### config.mk
export PLATFORM = asap7
export DESIGN_NAME = brp_gshare
export DESIGN_NICKNAME = d
export VERILOG_FILES = /design/src/rtl/brp_gshare_pkg.sv /design/src/rtl/brp_sat_counter.sv /design/src/rtl/brp_gshare.sv
export SDC_FILE = /design/constraint.sdc
export NUM_CORES = 1
export LEC_CHECK = 0
export BUFFER_PORTS_ARGS = -buffer_cell BUFx2_ASAP7_75t_R
export CAP_MARGIN = 20
export CORE_MARGIN = 1
export CORE_UTILIZATION = 55
export CORNER = TC
export DETAILED_ROUTE_END_ITERATION = 7
export HOLD_SLACK_MARGIN = 12.0
export PLACE_DENSITY = 0.79
export SYNTH_ARGS = -nofsm -noshare
export SYNTH_HDL_FRONTEND = slang
export SYNTH_SLANG_ARGS = --single-unit
### constraint.sdc
# times in ps, capacitances in fF
create_clock -name clk -period 790 [get_ports clk]
set_input_delay 0 -clock clk [delete_from_list [all_inputs] [get_ports clk]]
set_output_delay 0 -clock clk [all_outputs]
set_load 1 [all_outputs]
### src/rtl/brp_gshare_pkg.sv
// Shared types and helpers for the gshare branch direction predictor.
// The EX stage packs a resolved branch into brp_update_t and returns it as one bundle.
package brp_gshare_pkg;

    localparam int unsigned BRP_ENTRIES = 256;
    localparam int unsigned BRP_IDX_W   = $clog2(BRP_ENTRIES);
    localparam int unsigned BRP_GHR_W   = 8;
    localparam int unsigned BRP_GHR_PW  = (BRP_GHR_W == 0) ? 1 : BRP_GHR_W;

    typedef struct packed {
        logic                  valid;
        logic [BRP_IDX_W-1:0]  idx;
        logic [BRP_GHR_PW-1:0] ghr;
        logic                  taken;
        logic                  mispredicted;
    } brp_update_t;

    // A zero-width history still needs a one-bit port.
    function automatic int unsigned brp_port_w(input int unsigned w);
        return (w == 0) ? 1 : w;
    endfunction

    // Weakly not-taken: 2^(w-1)-1, which is 0 for a one-bit counter.
    function automatic int unsigned brp_ctr_init(input int unsigned w);
        return (32'd1 << (w - 1)) - 32'd1;
    endfunction

endpackage

### src/rtl/brp_sat_counter.sv
// Saturating up/down counter next-value logic; purely combinational so one
// instance can serve the single table entry written per cycle.
module brp_sat_counter #(
    parameter int unsigned CTR_WIDTH = 2
) (
    input  logic [CTR_WIDTH-1:0] ctr_i,
    input  logic                 en_i,
    input  logic                 inc_i,
    input  logic                 dec_i,
    output logic [CTR_WIDTH-1:0] ctr_o
);

    localparam logic [CTR_WIDTH-1:0] CtrMax = '1;

    always_comb begin
        ctr_o = ctr_i;
        if (en_i) begin
            if (inc_i && !dec_i && (ctr_i != CtrMax)) begin
                ctr_o = ctr_i + CTR_WIDTH'(1);
            end else if (dec_i && !inc_i && (ctr_i != '0)) begin
                ctr_o = ctr_i - CTR_WIDTH'(1);
            end
        end
    end

endmodule

### src/rtl/brp_gshare.sv
// Gshare direction predictor: counter table indexed by PC XOR speculative global
// history, one-cycle lookup, EX-side counter training and history repair.
module brp_gshare
    import brp_gshare_pkg::*;
#(
    parameter int unsigned ENTRIES   = 256,
    parameter int unsigned CTR_WIDTH = 2,
    parameter int unsigned GHR_WIDTH = 8,
    parameter int unsigned IDX_LSB   = 2,
    localparam int unsigned IDX_W    = $clog2(ENTRIES),
    localparam int unsigned GHR_PW   = brp_port_w(GHR_WIDTH)
) (
    input  logic              clk,
    input  logic              rst_n,
    input  logic              pred_req,
    input  logic [31:0]       pred_pc,
    output logic              pred_valid,
    output logic              pred_taken,
    output logic [IDX_W-1:0]  pred_idx,
    output logic [GHR_PW-1:0] pred_ghr,
    input  logic              upd_valid,
    input  logic [IDX_W-1:0]  upd_idx,
    input  logic [GHR_PW-1:0] upd_ghr,
    input  logic              upd_taken,
    input  logic              upd_mispredicted
);

    localparam logic [CTR_WIDTH-1:0] CtrInit = CTR_WIDTH'(brp_ctr_init(CTR_WIDTH));

    logic [CTR_WIDTH-1:0] ctr_q [ENTRIES];
    logic [CTR_WIDTH-1:0] ctr_d [ENTRIES];
    logic [GHR_PW-1:0]    ghr_q, ghr_d;

    logic                 pred_valid_q, pred_valid_d;
    logic                 pred_taken_q, pred_taken_d;
    logic [IDX_W-1:0]     pred_idx_q, pred_idx_d;
    logic [GHR_PW-1:0]    pred_ghr_q, pred_ghr_d;

    logic [IDX_W-1:0]     ghr_ext;
    logic [IDX_W-1:0]     lkp_idx;
    logic [CTR_WIDTH-1:0] upd_ctr_new;
    logic [CTR_WIDTH-1:0] lkp_ctr;
    logic                 fwd_hit;
    logic                 unused_bits;

    // Only the index slice of the PC and the low history bits feed the table.
    assign unused_bits = ^{pred_pc, upd_ghr, ghr_q};

    if (GHR_WIDTH == 0) begin : g_no_ghr
        assign ghr_ext = '0;
    end else begin : g_ghr
        assign ghr_ext = IDX_W'(ghr_q);
    end

    assign lkp_idx = pred_pc[IDX_LSB +: IDX_W] ^ ghr_ext;

    brp_sat_counter #(
        .CTR_WIDTH (CTR_WIDTH)
    ) u_upd_ctr (
        .ctr_i (ctr_q[upd_idx]),
        .en_i  (upd_valid),
        .inc_i (upd_taken),
        .dec_i (!upd_taken),
        .ctr_o (upd_ctr_new)
    );

    // Write-first: a same-cycle update to the looked-up entry is forwarded.
    assign fwd_hit = upd_valid && (upd_idx == lkp_idx);
    assign lkp_ctr = fwd_hit ? upd_ctr_new : ctr_q[lkp_idx];

    always_comb begin
        ctr_d = ctr_q;
        if (upd_valid) begin
            ctr_d[upd_idx] = upd_ctr_new;
        end
    end

    // Repair wins over the speculative shift: fetch is being flushed anyway.
    always_comb begin
        ghr_d = ghr_q;
        if (GHR_WIDTH != 0) begin
            if (upd_valid && upd_mispredicted) begin
                ghr_d = GHR_PW'({upd_ghr, upd_taken});
            end else if (pred_req) begin
                ghr_d = GHR_PW'({ghr_q, lkp_ctr[CTR_WIDTH-1]});
            end
        end
    end

    always_comb begin
        pred_valid_d = pred_req;
        pred_taken_d = pred_taken_q;
        pred_idx_d   = pred_idx_q;
        pred_ghr_d   = pred_ghr_q;
        if (pred_req) begin
            pred_taken_d = lkp_ctr[CTR_WIDTH-1];
            pred_idx_d   = lkp_idx;
            pred_ghr_d   = ghr_q;
        end
    end

    always_ff @(posedge clk or negedge rst_n) begin
        if (!rst_n) begin
            for (int unsigned i = 0; i < ENTRIES; i++) begin
                ctr_q[i] <= CtrInit;
            end
        end else begin
            ctr_q <= ctr_d;
        end
    end

    always_ff @(posedge clk or negedge rst_n) begin
        if (!rst_n) begin
            ghr_q        <= '0;
            pred_valid_q <= 1'b0;
            pred_taken_q <= 1'b0;
            pred_idx_q   <= '0;
            pred_ghr_q   <= '0;
        end else begin
            ghr_q        <= ghr_d;
            pred_valid_q <= pred_valid_d;
            pred_taken_q <= pred_taken_d;
            pred_idx_q   <= pred_idx_d;
            pred_ghr_q   <= pred_ghr_d;
        end
    end

    assign pred_valid = pred_valid_q;
    assign pred_taken = pred_taken_q;
    assign pred_idx   = pred_idx_q;
    assign pred_ghr   = pred_ghr_q;

endmodule

=== After elaboration in Yosys (flattened, before gate mapping) ===
Cells that the tools add are included.

* Latch bits: 0
* Word-level logic and storage cells: 294
* Output and inout bits: 18
* Memories kept: 0
* Bits in writable memories: 0
* Memory bits (read-only): 0
* Flip-flop bits (word level): 538

* Shift-type cells: 0
* Divide/modulo/power cells: 0
* Bitwise operators: 3
* Equal/unequal tests: 2
* Order comparisons: 3
* Multiply operators: 0
* Mux-type cells: 15
* Reduce and logical (&&, ||, !) cells: 8
* Add/subtract/negate cells: 2

{| class="wikitable"
|+ Operator list
! cell !! count
|-
| bitwise mux 512 bit || 1
|-
| binary-select mux 2 bit (select 8 bit) || 2
|-
| >= comparator 9 bit, second input constant || 2
|-
| two-way mux 2 bit || 9
|-
| NOT 8 -> 9 bit || 2
|-
| demux 2 bit (select 8 bit) || 1
|-
| two-way mux 8 bit || 2
|-
| < comparator 9 x 1 -> 1 bit, second input constant || 1
|-
| == test 8 bit || 1
|-
| bitwise XOR 8 bit || 1
|-
| logical AND 1 bit || 5
|-
| nonzero test 2 bit || 2
|-
| adder 2 x 1 -> 2 bit, second input constant || 1
|-
| != test 2 bit, second input constant || 1
|-
| subtractor 2 x 1 -> 2 bit, second input constant || 1
|-
| zero test 1 bit || 1
|}

=== Longest topological paths before layout ===
* Depth in word-level cells: 12
* Mapped depth: 16

=== Hierarchy ===
A second synthesis with hierarchy kept.

* Cell total of the unflattened synthesis: 3718
* Area total of the unflattened synthesis: 482.846 sq um

{| class="wikitable"
|+ By module, submodules not included
! module !! area each (sq um) !! cells an instance !! times used !! sequential area each (sq um)
|-
| brp_gshare || 481.694 || 3705 || 1 || 203.945
|-
| brp_sat_counter || 1.152 || 13 || 1 || 0.000
|}

=== Least setup slack after synthesis ===
OpenSTA, ideal clock, no wires.

* Kind: flip-flop to flip-flop
* Start: register ghr_q[0] (netlist: ghr_ext[0])
* End: register ghr_q[0] (netlist: ghr_ext[0])
* Path buffers: 2
* Arrival: 407.0 ps
* Stages on the path, launching flop included: 13
* Clock period less this slack: 425.9 ps
* Setup time: 18.9 ps
* Slack: 364.1 ps
* Cell sequence: DFFASRHQNx1 XNOR2x2 BUFx2 BUFx2 AND2x2 AO21x1 OA211x2 OR4x1 AO22x1 OAI21x1 AND3x1 OA211x2 OA22x2

* Word-level cells in the longest chain between the ends: 8

{| class="wikitable"
|+ Ends and longest elaborated chain
! what !! line !! RTL
|-
| from (decl) || brp_gshare.sv:32 || <nowiki>logic [GHR_PW-1:0] ghr_q, ghr_d;</nowiki>
|-
| from (signal assigned) || brp_gshare.sv:120 || <nowiki>ghr_q <= ghr_d;</nowiki>
|-
| bitwise XOR 8 bit (*) || brp_gshare.sv:55 || <nowiki>assign lkp_idx = pred_pc[IDX_LSB +: IDX_W] ^ ghr_ext;</nowiki>
|-
| NOT 8 -> 9 bit (not written as such) || brp_gshare.sv:69 || <nowiki>assign lkp_ctr = fwd_hit ? upd_ctr_new : ctr_q[lkp_idx];</nowiki>
|-
| binary-select mux 2 bit (select 8 bit) || brp_gshare.sv:69 ||
|-
| two-way mux 2 bit (not written as such) (2 in a row) || brp_gshare.sv:69 ||
|-
| two-way mux 2 bit (*) || brp_gshare.sv:69 ||
|-
| two-way mux 8 bit (*) || brp_gshare.sv:84 || <nowiki>end else if (pred_req) begin</nowiki>
|-
| two-way mux 8 bit (*) || brp_gshare.sv:82 || <nowiki>if (upd_valid && upd_mispredicted) begin</nowiki>
|}

Mark *: on every way between the ends. The rest lies on a longest branch, timed or not. The select of a mux whose other input is x is not followed.
A chain may end at the register's enable or synchronous reset.

=== Worst setup path in the final report ===
Ends and elaborated chain as after synthesis.

==> metrics.csv <==
stage,metric,value,unit
logic_synthesis,synth_cell_types,37,
clock_tree,cts_tree,done,
clock_tree,clk_pin_slew,18,ps
routing,wl_m3,6.151,mm
critical_path,crit_path_max_fanout,78,
sta,fin_worst_skew,15.13,ps
logic_synthesis,netlist.area_leader.share,43.10,%
critical_path,crit_arrival,685,ps
floorplan,rows,108,
critical_path,required,882,ps
sta,fin_tns_setup,0,ps
critical_path,reg2reg_setup_slack,198,ps
routing,top_layer,M6,
clock_tree,post-cts-setup-buffers,0,
sta,setup_viol,0,
logic_synthesis,yosysMostFrequentCell,AO21x1,
sta,whs,4.842,ps
logic_synthesis,yosys-top-cells-area,"DFFASRHQNx1, AO21x1, NOR2x1, OA211x2, NAND2x1",
sta,fin_crit,592.4,ps
floorplan,die_y,31.33,um
power,power_density,3989,nW/um^2
floorplan,io_pins,72,
critical_path,r2r_start,ghr_ext[0]$_DFFE_PN0P_,
sta,worst_slew_pin_slew,313.6,ps
clock_tree,cts-root-buf,BUFx8,
sta,setup_slack,197.6,ps
routing,drtIter0Drc,1081,
logic_synthesis,synth.cell_area,473.2,um^2
logic_synthesis,syn_area_per_cell,0.1326,um^2
sta,report.final.slew_viol_count,0,
logic_synthesis,synth-xor-area-share,0.6779,%
sta,min_period_over_period,74.99,%
routing,post-route-drc-count,0,
global_route,grt_overflow,0,
global_route,grt_pass1_vias,30250,
critical_path,criticalPathCategory,register to register,
floorplan,die_w,31.33,um
sta,hold_viol,0,
final_layout,fill_cells,4376,
global_route,grt_use_total,14.87,%
clock_tree,cts_buffers,30,
routing,wl_m2,3.819,mm
logic_synthesis,synthTopCellsByCount,"AO21x1, DFFASRHQNx1, NOR2x1, NAND2x1, AND2x2",
floorplan,die_area,981.6,um^2
worst_hold_path,hp-class,input port to async pin,
job,maxCapViolCount,0,
logic_synthesis,synth_comb_area_leader,simple AND/OR/NAND/NOR gates,
logic_synthesis,syn_inst,3568,
floorplan,initial_utilization,55.44,%
critical_path,reg2reg_to,ghr_ext[0]$_DFFE_PN0P_,
run_status,status,"finished, final reports clean",
logic_synthesis,yosysTopAreaCell,DFFASRHQNx1,
sta,slew_headroom,1.995,%
power,p_leak,393.2,nW
logic_synthesis,yosys_register_bits,538,
clock_tree,numClockSinks,538,
routing,drt_pass1_iterations,6,
critical_path,endpoint_kind,register,
clock_tree,hold_buffers,115,
final_layout,diodes,0,
routing,wl_per_cell,2.832,um
placed_design,place_congestion,0.6125,
placed_design,pre_cts_slack,209.3,ps
final_layout,fin_nets,4142,
critical_path,start_kind,register,
logic_synthesis,ys_warn_count,1,
routing,dr_wl_m4,2.186,mm
logic_synthesis,ys_seq_area_share,43.10,%
sta,max_freq,1.688,GHz
clock_tree,htreeDepth,1,
routing,via_count,36050,
clock_tree,cts.path.max_buffers,3,
routing,vias_per_cell,8.228,
logic_synthesis,synthSimpleGateAreaFrac,26.33,%
logic_synthesis,synth_compound_area_share,22.61,%
power,vdd_drop_max,2.512,mV
routing,wl,12.41,mm
placed_design,hpwlAfterDp,7.307,mm
logic_synthesis,synth_ff_type,DFFASRHQNx1,
global_route,grt_pass1_wl,18.08,mm
final_layout,drive_gt1_share,27.40,%
floorplan,core,853.5,um^2
final_layout,area_growth,8.489,%
logic_synthesis,synthAdderAreaFrac,0.02773,%
global_route,grt_max_degree,146,
placed_design,io_buffers,46,
clock_tree,insertion_delay,109,ps
routing,ant_nets,0,
logic_synthesis,async_flop_share,100.0,%
critical_path,r2r.worst_path.cells,12,
sta,rsz0062_at_grt,false,
[final cells by class]
class                      count  area (um^2)  share of cell area (%)
timing repair buffer         206        17.80                   3.468
multi-input combinational   2485        234.9                   45.76
sequential                   538        203.9                   39.73
inverter                     289        12.68                   2.471
clock buffer                  45        11.84                   2.306
clock inverter                 9       0.7144                  0.1392
tie                          538        23.53                   4.584
tap                          271        7.902                   1.539
[cells in the final DEF, fill, tap and decap left out, types with 25 or more instances in the layout]
cell	instances
BUFx2	159
BUFx3	25
NAND2x1	424
AO21x1	554
NOR2x1	431
TIEHIx1	538
BUFx16f	28
INVx1	287
AND3x1	81
DFFASRHQNx1	538
OA33x2	48
OA21x2	103
OR4x1	29
OR3x1	61
OA211x2	319
AND2x2	361
[flip-flops by register name, indices dropped and copies added (netlist names)]
| name | cells |
|---|---|
| pred_valid | 1 |
| ghr_ext | 8 |
| pred_ghr | 8 |
| pred_idx | 8 |
| pred_taken | 1 |
| ctr_q | 512 |
[per-stage QoR]
step           cells  power (mW)  instance area (um^2)  util (%)
3_5_place_dp    4212       1.425                 492.3     57.68
5_1_grt         4381       2.090                 513.3     60.15
4_1_cts         4381       2.032                 513.3     60.15
3_3_place_gp    4212       1.421                 492.3     57.68
6_report        4381       2.048                 513.3     60.15
2_1_floorplan   4105       1.340                 496.7         -
[kinds of logic (layout without fill, tap and decap cells)]
logic type	after synthesis	count (layout)
simple gates	1412	1412
fa+ha+maj	1	1
other cells	1	538
compound gates	1052	1052
flops	538	538
buf+inv	544	549
xor+xnor	20	20
[how the worst max path moves through the flow]
stage	from	end	slack (ps)
2_1_floorplan	ghr_ext[0]$_DFFE_PN0P_	ghr_ext[0]$_DFFE_PN0P_	364
3_3_place_gp	upd_idx[2]	ctr_q[82]$_DFFE_PN1P_	212
3_5_place_dp	upd_idx[2]	ctr_q[480]$_DFFE_PN1P_	209
4_1_cts	ghr_ext[0]$_DFFE_PN0P_	ghr_ext[0]$_DFFE_PN0P_	214
5_1_grt	ghr_ext[0]$_DFFE_PN0P_	ghr_ext[0]$_DFFE_PN0P_	189
6_report	ghr_ext[0]$_DFFE_PN0P_	ghr_ext[0]$_DFFE_PN0P_	198
[power breakdown]
part	switching (mW)	leakage [nW]	internal, mW
sequential	0.0643	106	0.789
combinational	0.332	268	0.253
clock	0.292	19.0	0.317
total	0.689	393	1.36
[worst max-delay path, stage by stage, from the launching register on]
cell,delay (ps)
DFFASRHQNx1,79
XNOR2x2,88
BUFx10,70
AND2x2,40
OR3x1,30
OA211x2,39
OR4x1,50
AO22x1,35
OAI21x1,13
AND3x1,24
OA211x2,31
OA22x2,24
BUFx2,17
[routing by layer]
layer  track usage [%]  up-vias
M1                   -    12490
M2               36.16    19870
M3               30.76     3495
M4               4.052      182
M5               1.904        6
M6                   0        0
M7                   0        -
Power figures use the tool's default switching activity.
